==> src/rtl/npc_gen_pkg.sv <==
// Shared fetch-stage definitions: address width, reset/step defaults and
// the redirect source encoding seen by the hazard unit and trace monitors.
package npc_gen_pkg;

  localparam int          ADDR_W           = 32;
  localparam logic [31:0] DEF_RESET_VECTOR = 32'h0000_0000;
  localparam int          DEF_PC_STEP      = 4;

  typedef enum logic [1:0] {
    SRC_NONE   = 2'd0,
    SRC_BRANCH = 2'd1,
    SRC_JUMP   = 2'd2
  } redirect_src_e;

  // Instructions are word aligned; the low two target bits are never used.
  function automatic logic [ADDR_W-1:0] align_target(input logic [ADDR_W-1:0] t);
    return {t[ADDR_W-1:2], 2'b00};
  endfunction

endpackage

==> src/rtl/npc_redirect_hold.sv <==
// Redirect arbitration (branch over jump) and the single-entry hold register
// that parks a redirect arriving during a stall until the stall clears.
module npc_redirect_hold
  import npc_gen_pkg::*;
(
  input  logic              clk,
  input  logic              rst,
  input  logic              stall,
  input  logic              br_taken,
  input  logic [ADDR_W-1:0] br_target,
  input  logic              jump,
  input  logic [ADDR_W-1:0] jump_target,
  output logic              pend_valid,
  output logic [ADDR_W-1:0] pend_target,
  output logic              new_valid,
  output logic [ADDR_W-1:0] new_target,
  output logic              accept_misaligned
);

  redirect_src_e     sel_src;
  logic [ADDR_W-1:0] sel_raw;
  logic              capture;

  // NOTE: every always_comb output gets a default first so no path leaves it
  // unassigned; that is what keeps synthesis from inferring a latch.
  always_comb begin
    sel_src = SRC_NONE;
    sel_raw = '0;
    if (br_taken) begin
      sel_src = SRC_BRANCH;
      sel_raw = br_target;
    end else if (jump) begin
      sel_src = SRC_JUMP;
      sel_raw = jump_target;
    end
  end

  // A stalled branch always overwrites the hold entry (it is older); a stalled
  // jump only fills an empty one.
  assign capture = stall && ((sel_src == SRC_BRANCH) ||
                             (sel_src == SRC_JUMP && !pend_valid));

  // A held redirect outranks a fresh one, which is on the squashed path.
  assign new_valid  = !stall && !pend_valid && (sel_src != SRC_NONE);
  assign new_target = align_target(sel_raw);

  assign accept_misaligned = (capture || new_valid) && (sel_raw[1:0] != 2'b00);

  // NOTE: state updates use non-blocking assignments so every flop samples
  // pre-edge values regardless of statement order.
  always_ff @(posedge clk or posedge rst) begin
    if (rst) begin
      pend_valid  <= 1'b0;
      pend_target <= '0;
    end else if (capture) begin
      pend_valid  <= 1'b1;
      pend_target <= new_target;
    end else if (!stall && pend_valid) begin
      pend_valid  <= 1'b0;
    end
  end

endmodule

==> src/rtl/npc_gen.sv <==
// Next-PC generator: sequential step, branch/jump redirects, stall hold,
// IF/ID flush shadow and fetch-valid qualification.
module npc_gen
  import npc_gen_pkg::*;
#(
  parameter logic [31:0] RESET_VECTOR = DEF_RESET_VECTOR,
  parameter int          PC_STEP      = DEF_PC_STEP,
  parameter int          FLUSH_SLOTS  = 2
) (
  input  logic        clk,
  input  logic        rst,
  input  logic [31:0] pc,
  input  logic        stall,
  input  logic        br_taken,
  input  logic [31:0] br_target,
  input  logic        jump,
  input  logic [31:0] jump_target,
  output logic [31:0] npc,
  output logic        fetch_valid,
  output logic        flush_if_id,
  output logic        redirect_pending,
  output logic        misalign_err
);

  localparam int CNT_W = $clog2(FLUSH_SLOTS + 1);

  logic              pend_valid;
  logic [ADDR_W-1:0] pend_target;
  logic              new_valid;
  logic [ADDR_W-1:0] new_target;
  logic              accept_misaligned;
  logic              applied;
  logic [CNT_W-1:0]  flush_cnt;

  npc_redirect_hold u_hold (
    .clk               (clk),
    .rst               (rst),
    .stall             (stall),
    .br_taken          (br_taken),
    .br_target         (br_target),
    .jump              (jump),
    .jump_target       (jump_target),
    .pend_valid        (pend_valid),
    .pend_target       (pend_target),
    .new_valid         (new_valid),
    .new_target        (new_target),
    .accept_misaligned (accept_misaligned)
  );

  assign applied = !rst && !stall && (pend_valid || new_valid);

  always_comb begin
    npc = pc + ADDR_W'(PC_STEP);
    if (rst)             npc = RESET_VECTOR;
    else if (stall)      npc = pc;
    else if (pend_valid) npc = pend_target;
    else if (new_valid)  npc = new_target;
  end

  // flush_cnt counts the unstalled cycles still owed a flush after a redirect.
  always_ff @(posedge clk or posedge rst) begin
    if (rst) begin
      flush_cnt    <= '0;
      misalign_err <= 1'b0;
    end else begin
      if (applied)
        flush_cnt <= CNT_W'(FLUSH_SLOTS);
      else if (!stall && flush_cnt != '0)
        flush_cnt <= flush_cnt - 1'b1;
      if (accept_misaligned)
        misalign_err <= 1'b1;
    end
  end

  assign redirect_pending = pend_valid;
  assign flush_if_id      = !rst && ((flush_cnt != '0) || applied);
  assign fetch_valid      = !rst && !stall && !flush_if_id;

endmodule

==> config.mk <==
export PLATFORM = asap7
export DESIGN_NAME = npc_gen
export DESIGN_NICKNAME = d
export VERILOG_FILES = /design/src/rtl/npc_gen_pkg.sv /design/src/rtl/npc_redirect_hold.sv /design/src/rtl/npc_gen.sv
export SDC_FILE = /design/constraint.sdc
export NUM_CORES = 1
export LEC_CHECK = 0
export BUFFER_PORTS_ARGS = -buffer_cell BUFx2_ASAP7_75t_R
export CAP_MARGIN = 20
export CORE_ASPECT_RATIO = 0.5
export CORE_MARGIN = 1
export CORE_UTILIZATION = 48
export CORNER = BC
export CTS_CLUSTER_DIAMETER = 15
export DETAILED_ROUTE_END_ITERATION = 6
export GPL_ROUTABILITY_DRIVEN = 0
export PLACE_DENSITY = 0.79
export RECOVER_POWER = 50
export SLEW_MARGIN = 20
export SYNTH_ARGS = -nofsm -noshare
export SYNTH_HDL_FRONTEND = slang
export SYNTH_SLANG_ARGS = --single-unit
==> constraint.sdc <==
# times in ps, capacitances in fF
create_clock -name clk -period 200 [get_ports clk]
set_input_delay 10 -clock clk [delete_from_list [all_inputs] [get_ports clk]]
set_output_delay 10 -clock clk [all_outputs]
set_load 5 [all_outputs]
---- Word level (Yosys, flattened, before mapping) ----
Index checks and enable logic that the tools add are counted.
cells by class
  magnitude comparators ................... 0
  reductions and logical operators ........ 24
  divide/modulo/power cells ............... 0
  eq/ne operators ......................... 2
  bitwise gates (word level) .............. 0
  mux-type cells .......................... 12
  multiply operators ...................... 0
  shift-type cells ........................ 0
  add/sub/neg operators ................... 2
operators with widths
  kind                   number
  $mux 32                6
  $add 32x3->32 const B  1
  $logic_and 1x1->1      11
  $reduce_bool 2->1      5
  $mux 2                 4
  $logic_not 1->1        4
  $logic_or 1x1->1       4
  $eq 2x1->1 const B     1
  $eq 2x2->1 const B     1
  $mux 1                 2
  $sub 2x1->2 const B    1
storage, ports and cells
  memory bits (writable) .................. 0
  word-level logic and storage cells ...... 44
  bits of input ports ..................... 101
  output and inout bits ................... 36
  bits in registers ....................... 34
  memories ................................ 0
  memory bits (read-only) ................. 0
  latch bits .............................. 0

---- Longest topological paths before layout ----
Gate-level depths: netlist of the first run.
  depth after elaboration ................. 10
  mapped depth ............................ 7

---- Hierarchy ----
From an unflattened synthesis of the first run, not the netlist that was laid out.
unflattened totals
  cells, all modules ...................... 540
  area, all modules ....................... 63.088 um2
by module, submodules not included
  module             sequential area each (um2)  cells each  area each (um2)  instances
  npc_gen            1.137                       291         32.397           1
  npc_redirect_hold  11.751                      249         30.691           1

---- Least setup slack after synthesis of the first run ----
Ideal clock, no wire load.
  kind .................................... register to output
  start ................................... register u_hold.pend_valid
  end ..................................... output port npc[28]
  path buffers ............................ 1
  slack ................................... -6.8 ps
  cell stages (with the launch flop) ...... 7
  arrival ................................. 196.8 ps
  cell sequence ........................... DFFASRHQNx1 INVx1 OR3x2 BUFx2 AO221x1 AO21x1 OA211x2
on the way
  word-level cells in the longest chain between the ends .. 7
RTL lines
  item                             line                     RTL
  from (decl)                      npc_redirect_hold.sv:13  output logic pend_valid,
  from (signal assigned)           npc_redirect_hold.sv:53  pend_valid <= 1'b0;
  from (signal assigned)           npc_redirect_hold.sv:56  pend_valid <= 1'b1;
  from (signal assigned)           npc_redirect_hold.sv:59  pend_valid <= 1'b0;
  $logic_not 1->1                  npc_redirect_hold.sv:44  assign new_valid = !stall && !pend_valid && (sel_src != SRC_NONE);
  $logic_and 1x1->1 (2 in series)  npc_redirect_hold.sv:44
  $mux 32                          npc_gen.sv:57            else if (new_valid) npc = new_target;
  $mux 32 (*)                      npc_gen.sv:56            else if (pend_valid) npc = pend_target;
  $mux 32 (*)                      npc_gen.sv:55            else if (stall) npc = pc;
  $mux 32 (*)                      npc_gen.sv:54            if (rst) npc = RESET_VECTOR;
  to (decl)                        npc_gen.sv:18            output logic [31:0] npc,
Every way passes the cells marked *; elsewhere a longest branch is shown, timed or not.

---- Final worst setup path of the first run ----
  start ................................... register u_hold.pend_valid
  end ..................................... output port npc[3]
Same word-level chain as after synthesis.

==> results of run 1 <==
==> worst reg2reg max path, stage delays in order (launching register included) <==
cell	delay (ps)
DFFASRHQNx1	47
BUFx3	19
BUFx3	13
AO21x2	20
NAND2x1	13
BUFx6f	22
AO221x1	28
BUFx2	14
OA21x2	15
==> cells in the final DEF, fill, tap and decap left out, types with 2 or more instances in the layout <==
cell	count
BUFx3	66
INVx2	3
AND5x2	2
NOR3x1	2
BUFx6f	33
AO32x2	2
AO21x1	45
XNOR2x2	2
NAND2x1	13
AO21x2	2
OA21x2	82
AND4x1	20
AND3x1	21
AOI21x1	5
AO32x1	4
TIEHIx1	34
OR4x1	2
OR2x2	3
INVx1	41
NOR2x1	10
AND5x1	8
XOR2x2	10
OR3x1	11
BUFx2	152
BUFx4	5
AO22x1	7
DFFASRHQNx1	34
OAI21x1	3
OA211x2	16
NAND3x1	5
AND2x2	17
BUFx8	3
AO221x1	40
XOR2x1	4
==> kinds of logic (layout without fill, tap and decap cells) <==
group	after synthesis	count (layout)	synth area share [%]
compound gates	208	208	41.3
xor+xnor	16	16	4.68
buf+inv	88	305	9.70
flops	34	34	23.0
other cells	1	34	0.0780
simple gates	118	118	21.3
==> metal layers <==
layer	global-route usage [%]	vias to the layer above	part of all wire [%]
M5	4.97	0	7.0
M3	25.5	641	47
M6	0	0	0
M4	2.82	123	16
M2	27.7	3123	29
M7	0	-	0
M1	-	2203	-
==> sequential cells by signal (all words and copies together) (netlist names) <==
name / cells
misalign_err: 1
u_hold.pend_target: 30
u_hold.pend_valid: 1
flush_cnt: 2
==> stage by stage <==
stage               hold WS [ps]  utilization, %  setup TNS (ps)  instances  cell area (µm²)
floorplan                   15.3               -           -6.73        498             57.5
global placement            24.3            61.3         -0.0990        696             70.6
global route                5.35            68.5           -1436        771             78.8
detailed placement          25.1            61.3           -1.82        696             70.6
CTS                         4.06            68.2           -1129        768             78.5
finish                      6.07            68.5           -1186        771             78.8
==> area by class of cell <==
cell class | instances | area [µm²] | area share (%)
Sequential cell | 34 | 12.9 | 16.3
Inverter | 44 | 1.97 | 2.50
Tie cell | 34 | 1.49 | 1.89
Tap cell | 56 | 1.63 | 2.07
Multi-Input combinational cell | 342 | 37.8 | 47.9
Timing Repair Buffer | 253 | 22.0 | 28.0
Clock buffer | 8 | 1.04 | 1.31
==> timing repair <==
item,4_1_cts,5_1_grt
pin swaps,14,2
endpoints found under the hold margin,31,0
setup buffers,7,3
hold buffers,54,0
resized for setup,80,15
setup endpoints to repair,34,34
gates cloned,3,0
==> report_power, final <==
| group | switching [mW] | internal, mW |
|---|---|---|
| sequential | 0.0190 | 0.266 |
| clock | 0.0956 | 0.127 |
| combinational | 0.255 | 0.296 |
| total | 0.370 | 0.689 |
==> path summary, 6_finish.rpt <==
path,start,slack (ps),cells past startpoint,end
min reg2reg,misalign_err,47,2,misalign_err
min,jump_target[27],6,4,u_hold.pend_target[27]
min in group asynchronous,rst,20,5,u_hold.pend_target[27]
max in group asynchronous,rst,107,6,u_hold.pend_target[7]
max reg2reg,u_hold.pend_valid,-2,8,u_hold.pend_target[17]
max,u_hold.pend_valid,-42,6,npc[3]
==> qor.csv, run 1 <==
stage;metric;value;unit
run_status;outcome;finished, violations left;
run_status;violations;setup timing;
route;first_iter_violations;242;
worst_setup_path;path_class;register to output pin;
route;drc;0;
worst_setup_path;worstPathRequired;190;ps
route;wl_m2;508;µm
timing;setup_ws;-41.9;ps
final_layout;drive_gt1_share;56.6;%
route;wl_per_cell;2.25;µm
place;hpwl;1260;µm
place;io_buffers;136;
final_layout;filler_cell_count;631;
final_layout;num_antenna_cells;0;
timing;tightest_slew;96.2;ps
worst_setup_path;slowest_delay;47;ps
synthesis;yosys_warnings;1;
synthesis;synth.most_common_cell;OA21x2;
floorplan;die_x;17.3;µm
power_and_ir_drop;vdd.ir_drop.worst;4090;µV
floorplan;fp-row-count;28;
clock_network;cts_root_buffer;BUFx4;
synthesis;yosys.area.top_type;DFFASRHQNx1;
power_and_ir_drop;power;1.06;mW
synthesis;synth-seq-cells;34;
global_routing;grt_pass1_wl;2650;µm
worst_setup_path;worstPathArrival;232;ps
worst_setup_path;cp_slowest_cell;DFFASRHQNx1;
clock_network;clockBufferDepth;2;
timing;relSlewSlack;70.0;%
floorplan;ioPinCount;137;
route;ant_nets;0;
synthesis;synth.area.top_cells;DFFASRHQNx1 (23%), OA21x2 (15%), AO221x1 (10%), AO21x1 (7.2%), BUFx2 (4.9%);
clock_network;cts_tree;built;
place;dp_slack;-1.82;ps
floorplan;dieArea;167;µm²
route;wl_m4;282;µm
synthesis;avgSynthCellArea;0.121;µm²
worst_setup_path;critPathCaptureType;output pin;
worst_setup_path;crit_chain;BUFx3 -> OA211x2 -> BUFx6f -> AO221x1 -> OA211x2 -> BUFx6f;
worst_setup_path;startpoint_type;register;
clock_network;clk_pin_slew;17;ps
clock_network;htree_num_levels;2;
timing;finalSetupViolCount;40;
power_and_ir_drop;leakage;46.2;nW
global_routing;grt_use_total;12.5;%
route;vias;6090;
timing;period_share;121;%
global_routing;grt_pass1_vias;5760;
route;vias_per_cell;7.90;
worst_setup_path;path_buf_inv;3;
timing;rsz0062_at_grt;yes;
floorplan;die_h;9.64;µm
synthesis;synth-seq-area-share;23.0;%
clock_network;cts_sinks;34;
final_layout;syn2layout_area_growth;40.6;%
synthesis;netlist_instances;465;
clock_network;insertion_delay;42;ps
final_layout;final_net_count;815;
timing;clock.fmax;4130;MHz
timing;fin_crit;242;ps
synthesis;ys_top_cells_by_count;OA21x2 (82), AO21x1 (46), INVx1 (43), AO221x1 (40), BUFx2 (38);
synthesis;synth_top_area_share;23.0;%
worst_setup_path;cp_top_family;compound AO/OA/AOI/OAI gates;
route;wl_m3;823;µm
floorplan;core;115;µm²
timing;hold_viol;0;
floorplan;start_util;48.7;%
flow_run;drv_cap;0;
timing;slew_violations;0;
synthesis;synthFlopType;DFFASRHQNx1;
route;firstDrtPassIters;4;
worst_hold_path;hold_class;input port to register;
synthesis;yosysUniqueCellTypes;38;
synthesis;synth_area;56.1;µm²
route;wl;1740;µm
global_routing;grt_overflow_total;0;
timing;skew;1.92;ps
worst_setup_path;critPathMaxFanout;8;
global_routing;grt_max_degree;34;
synthesis;synthArstFlopShare;100;%
power_and_ir_drop;p_per_area;13400;nW/µm²
clock_network;cts_buffers;5;
(Power assumes the default switching activity.)
==> run 2, diff against run 1 <==
--- a/config.mk
+++ b/config.mk
@@ -9,12 +9,12 @@
 export CAP_MARGIN = 20
 export CORE_ASPECT_RATIO = 0.5
 export CORE_MARGIN = 1
-export CORE_UTILIZATION = 48
+export CORE_UTILIZATION = 54
 export CORNER = BC
 export CTS_CLUSTER_DIAMETER = 15
 export DETAILED_ROUTE_END_ITERATION = 6
 export GPL_ROUTABILITY_DRIVEN = 0
-export PLACE_DENSITY = 0.79
+export PLACE_DENSITY = 0.84
 export RECOVER_POWER = 50
 export SLEW_MARGIN = 20
 export SYNTH_ARGS = -nofsm -noshare
==> constraint.sdc (replaced) <==
# times in ps, capacitances in fF
create_clock -name clk -period 225 [get_ports clk]
set_input_delay 11.25 -clock clk [delete_from_list [all_inputs] [get_ports clk]]
set_output_delay 11.25 -clock clk [all_outputs]
set_load 5 [all_outputs]
==> run 2 against run 1 <==
The flow still finishes with violations (setup timing). Sequential share of layout area is 0.72 points higher. Non-clock buffer count is 33 lower. Global-route usage is 0.69 points higher. Sequential cell count stayed put. Wire length is 3.0% lower. Register-to-register slack better by 9.8 ps. Clock skew is 0.21 ps higher. Combinational power is 15% lower. Clock-buffer cell count is 1 lower. Clock power is 12% lower. Total power is 13% lower. Utilization is 6.4 points higher. Critical path type unchanged. Critical endpoint unchanged. Highest routed layer unchanged.
==> qor.csv, run 2 (same netlist as run 1, synthesis figures left out) <==
stage;metric;value;unit
timing;setup_ws;-23.7;ps
floorplan;die_x;16.4;µm
timing;tightest_slew;109;ps
clock_network;cts_tree;built;
run_status;outcome;finished, violations left;
final_layout;largest_reg_flops;30;
final_layout;layout_common_cells;BUFx2 (161), OA21x2 (82), AO21x1 (46);
timing;slew_violations;0;
clock_network;clockBufferDepth;2;
place;dp_slack;16.3;ps
timing;skew;2.13;ps
final_layout;filler_cell_count;529;
route;drc;0;
power_and_ir_drop;leakage;43.4;nW
final_layout;fin_util;74.9;%
route;vias_per_cell;8.02;
worst_setup_path;worstPathRequired;214;ps
clock_network;clk_pin_slew;17;ps
final_layout;num_antenna_cells;0;
final_layout;top_register;u_hold.pend_target;
final_layout;drive_gt1_share;54.0;%
worst_setup_path;crit_top_cell;BUFx6f;
route;vias;5887;
final_layout;multi_input_area;37.8;µm²
power_and_ir_drop;power;0.920;mW
route;ant_nets;0;
timing;finalSetupViolCount;31;
global_routing;grt_pass1_vias;5444;
global_routing;grt_max_degree;35;
timing;clock.fmax;4020;MHz
floorplan;fp-row-count;26;
global_routing;grt_pass1_wl;2590;µm
floorplan;ioPinCount;137;
worst_setup_path;slowest_delay;46;ps
route;first_iter_violations;251;
timing;period_share;111;%
worst_setup_path;cp_slowest_cell;DFFASRHQNx1;
clock_network;cts_root_buffer;BUFx4;
timing;fin_crit;249;ps
clock_network;htree_num_levels;2;
floorplan;start_util;55.6;%
place;hpwl;1200;µm
worst_setup_path;path_buf_inv;3;
worst_setup_path;critPathCaptureType;output pin;
floorplan;die_h;9.21;µm
global_routing;grt_use_total;13.2;%
timing;hold_slack;1.73;ps
final_layout;final_common_cell;BUFx2;
worst_setup_path;crit_chain;INVx1 -> OR3x2 -> BUFx6f -> AND2x4 -> AO221x1 -> OA211x2 -> BUFx6f;
worst_setup_path;critPathMaxFanout;6;
final_layout;syn2layout_area_growth;34.6;%
worst_hold_path;hold_class;input port to register;
final_layout;top_regs;u_hold.pend_target (30), flush_cnt (2);
clock_network;cts_sinks;34;
route;wl_per_cell;2.29;µm
route;wl_m2;501;µm
place;io_buffers;136;
worst_setup_path;path_class;register to output pin;
route;wl_m4;317;µm
global_routing;grt_overflow_total;0;
clock_network;insertion_delay;42;ps
route;wl;1680;µm
route;wl_m3;758;µm
power_and_ir_drop;vdd.ir_drop.worst;4970;µV
timing;rsz0062_at_grt;yes;
run_status;violations;setup timing;
final_layout;final_net_count;782;
worst_setup_path;worstPathArrival;237;ps
worst_setup_path;startpoint_type;register;
timing;relSlewSlack;66.0;%
clock_network;cts_buffers;5;
floorplan;core;101;µm²
power_and_ir_drop;p_per_area;12200;nW/µm²
floorplan;dieArea;151;µm²
final_layout;instances_no_fill;734;
final_layout;seqCellArea;12.9;µm²
route;firstDrtPassIters;6;
worst_setup_path;cp_top_family;compound AO/OA/AOI/OAI gates;
place;dpl.cell_count;670;
flow_run;drv_cap;0;
timing;hold_viol;0;
==> run 2: path summary, 6_finish.rpt <==
kind / slack [ps] / to / cells after the start / startpoint
worst max-delay path: -24 / npc[3] / 7 / u_hold.pend_valid
worst min-delay path: 2 / u_hold.pend_target[3] / 3 / jump_target[3]
worst max register to register: 8 / u_hold.pend_target[13] / 7 / u_hold.pend_valid
worst min register to register: 47 / misalign_err / 2 / misalign_err
max in group asynchronous: 163 / u_hold.pend_target[6] / 4 / rst
min in group asynchronous: 22 / u_hold.pend_target[26] / 4 / rst
==> run 2: metal layers <==
metal  vias to the layer above  track usage (%)  part of all wire, %
M5                           0             5.27                  6.3
M7                           -                0                    0
M3                         684             24.9                   45
M2                        2960             30.1                   30
M1                        2137                -                    -
M4                         106             4.44                   19
M6                           0                0                    0
==> run 2: repair_timing <==
item	in CTS	in global routing
setup buffers	2	1
hold buffers	51	0
setup endpoints to repair	30	32
pin swaps	7	7
hold endpoints to repair	27	0
resized for setup	86	3
gates cloned	1	1
==> run 2: per-stage QoR <==
stage          area, µm²  setup TNS [ps]
6_report            75.5            -570
5_1_grt             75.5            -741
4_1_cts             75.4            -474
3_3_place_gp        68.1               0
3_5_place_dp        68.1               0
2_1_floorplan       57.5               0
==> run 2: report_power, final <==
group | total, mW | leakage, nW | internal, mW | switching, mW
Sequential | 0.254 | 4.08 | 0.236 | 0.0175
Combinational | 0.470 | 38.5 | 0.248 | 0.222
Clock | 0.196 | 0.826 | 0.106 | 0.0903
Total | 0.920 | 43.4 | 0.590 | 0.329
==> run 2: area by class of cell <==
cell class,instances,area share (%)
clock buffer,7,1.22
clock inverter,1,0.116
inverter,44,2.57
multi-input combinational,342,50.0
sequential,34,17.1
tap,52,2.01
tie,34,1.97
timing repair buffer,220,25.0
==> run 2: worst min-delay path, stage by stage <==
cell and delay, ps:
BUFx2 10, AO22x1 17, OA21x2 18
==> run 3, diff against run 2 <==
--- a/config.mk
+++ b/config.mk
@@ -11,11 +11,13 @@
 export CORE_MARGIN = 1
 export CORE_UTILIZATION = 54
 export CORNER = BC
+export CTS_BUF_LIST = BUFx8_ASAP7_75t_R
 export CTS_CLUSTER_DIAMETER = 15
 export DETAILED_ROUTE_END_ITERATION = 6
 export GPL_ROUTABILITY_DRIVEN = 0
 export PLACE_DENSITY = 0.84
 export RECOVER_POWER = 50
+export SKIP_CTS_REPAIR_TIMING = 1
 export SLEW_MARGIN = 20
 export SYNTH_ARGS = -nofsm -noshare
 export SYNTH_HDL_FRONTEND = slang
==> constraint.sdc (replaced) <==
# times in ps, capacitances in fF
create_clock -name clk -period 225 [get_ports clk]
set_input_delay 11.25 -clock clk [delete_from_list [all_inputs] [get_ports clk]]
set_output_delay 11.25 -clock clk [all_outputs]
set_load 1 [all_outputs]
==> run 3 against run 2 <==
The run ends with hold timing, setup timing unresolved. Largest power group unchanged. Register-to-register slack improved by 15 ps. Sequential power about the same. Largest cell class unchanged. Cell count decreased by 6.9%.
==> qor.csv, run 3 (same netlist as run 1, synthesis figures left out) <==
stage;metric;value;unit
timing;period_share;107;%
power_and_ir_drop;p_per_area;12100;nW/µm²
clock_network;cts_tree;built;
clock_network;insertion_delay;36;ps
power_and_ir_drop;power;0.853;mW
final_layout;syn2layout_area_growth;25.6;%
timing;slew_violations;0;
final_layout;largest_reg_flops;30;
global_routing;grt_pass1_vias;5019;
clock_network;clockBufferDepth;2;
final_layout;num_antenna_cells;0;
timing;setup_ws;-14.7;ps
run_status;violations;hold timing, setup timing;
place;dpl.cell_count;665;
power_and_ir_drop;vdd.ir_drop.worst;3760;µV
worst_setup_path;r2r_slack;23;ps
place;place_area;67.8;µm²
route;wl_m4;286;µm
worst_setup_path;crit_chain;INVx1 -> OR3x2 -> BUFx6f -> BUFx3 -> NAND3x1 -> AND4x1 -> OA21x2 -> BUFx2;
worst_setup_path;critPathCaptureType;output pin;
floorplan;die_x;16.4;µm
place;dp_slack;11.0;ps
final_layout;drive_gt1_share;50.2;%
worst_setup_path;reg2reg_from;u_hold.pend_valid;
final_layout;layout_common_cells;BUFx2 (124), OA21x2 (82), AO21x1 (46);
floorplan;dieArea;151;µm²
final_layout;fin_area;70.5;µm²
final_layout;seqCellArea;12.9;µm²
floorplan;start_util;55.6;%
worst_setup_path;startpoint_type;register;
power_and_ir_drop;leakage;39.0;nW
run_status;outcome;finished, violations left;
final_layout;instances_no_fill;683;
final_layout;filler_cell_count;559;
worst_setup_path;rr_worst_depth;7;
worst_setup_path;r2r_end;u_hold.pend_target[18];
floorplan;core;101;µm²
worst_setup_path;cp_top_family;simple AND/OR/NAND/NOR gates;
floorplan;fp-row-count;26;
worst_setup_path;path_buf_inv;4;
global_routing;grt_max_degree;49;
clock_network;htree_num_levels;2;
worst_setup_path;path_class;register to output pin;
clock_network;cts_sinks;34;
final_layout;multi_input_area;37.8;µm²
route;firstDrtPassIters;5;
route;first_iter_violations;224;
worst_setup_path;worstPathRequired;214;ps
timing;clock.fmax;4170;MHz
final_layout;final_common_cell;BUFx2;
timing;skew;0.772;ps
route;wl_m3;692;µm
global_routing;grt_pass1_wl;2380;µm
final_layout;top_register;u_hold.pend_target;
floorplan;die_h;9.21;µm
worst_setup_path;cp_slowest_cell;DFFASRHQNx1;
final_layout;top_regs;u_hold.pend_target (30), flush_cnt (2);
route;wl_m2;519;µm
floorplan;ioPinCount;137;
flow_run;drv_cap;0;
worst_setup_path;slowest_delay;48;ps
timing;hold_slack;-1.41;ps
clock_network;clk_pin_slew;11;ps
route;drc;0;
timing;fin_crit;240;ps
worst_hold_path;hold_class;input port to async pin;
timing;tightest_slew;125;ps
timing;finalSetupViolCount;29;
global_routing;grt_overflow_total;0;
timing;relSlewSlack;61.0;%
route;vias_per_cell;8.35;
place;hpwl;1150;µm
clock_network;cts_buffers;5;
clock_network;cts_root_buffer;BUFx8;
final_layout;final_net_count;733;
timing;fin_tns_setup;-294;ps
place;io_buffers;136;
worst_setup_path;worstPathArrival;228;ps
global_routing;grt_use_total;12.2;%
route;ant_nets;0;
timing;hold_viol;1;
route;vias;5700;
timing;rsz0062_at_grt;yes;
worst_setup_path;critPathMaxFanout;10;
route;wl;1600;µm
route;wl_per_cell;2.34;µm
## run 3: cell count changes in the layout (fill, tap and decap cells not counted)
cell | before | now
BUFx10 | 0 | 1
INVx4 | 1 | 0
BUFx3 | 26 | 37
BUFx8 | 1 | 6
BUFx6f | 31 | 9
BUFx4 | 6 | 0
BUFx12f | 1 | 0
BUFx12 | 1 | 0
BUFx2 | 161 | 124
## run 3: worst max path at each step
stage                 startpoint       to  slack [ps]  cells after the start
3_5_place_dp   u_hold.pend_valid  npc[18]          11                      7
5_1_grt        u_hold.pend_valid  npc[12]         -18                      7
3_3_place_gp   u_hold.pend_valid  npc[16]          15                      7
6_report       u_hold.pend_valid  npc[16]         -15                      8
4_1_cts        u_hold.pend_valid  npc[18]         -28                      7
2_1_floorplan  u_hold.pend_valid  npc[10]          24                      6
## run 3: layout make-up
cell class / count / share of cell area (%)
clock buffers: 6 / 1.49
multi-input cells: 342 / 53.6
repair buffers: 171 / 19.6
flip-flops and latches: 34 / 18.3
well taps: 52 / 2.15
tie cells: 34 / 2.11
inverters: 44 / 2.75
## run 3: metal layers
layer / track usage (%) / vias up
M5: 5.00 / 2
M4: 3.79 / 108
M1: - / 2039
M6: 0 / 0
M3: 21.9 / 644
M2: 29.2 / 2907
M7: 0 / -
## run 3: where the power goes
part | internal (mW) | switching [mW] | total (mW)
clock network | 0.120 | 0.0827 | 0.203
registers | 0.238 | 0.0175 | 0.255
logic | 0.215 | 0.180 | 0.395
total | 0.573 | 0.280 | 0.853
## run 3: stage by stage
stage | utilization (%) | hold WS [ps]
finish | 69.9 | -1.41
global route | 69.9 | -0.656
CTS | 68.3 | -12.9
detailed placement | 67.3 | 26.7
global placement | 67.3 | 25.7
floorplan | - | 16.5
## run 3: tightest hold or removal path, delay by kind of cell
family	cells	cell delay, ps
buffers and inverters	3	45
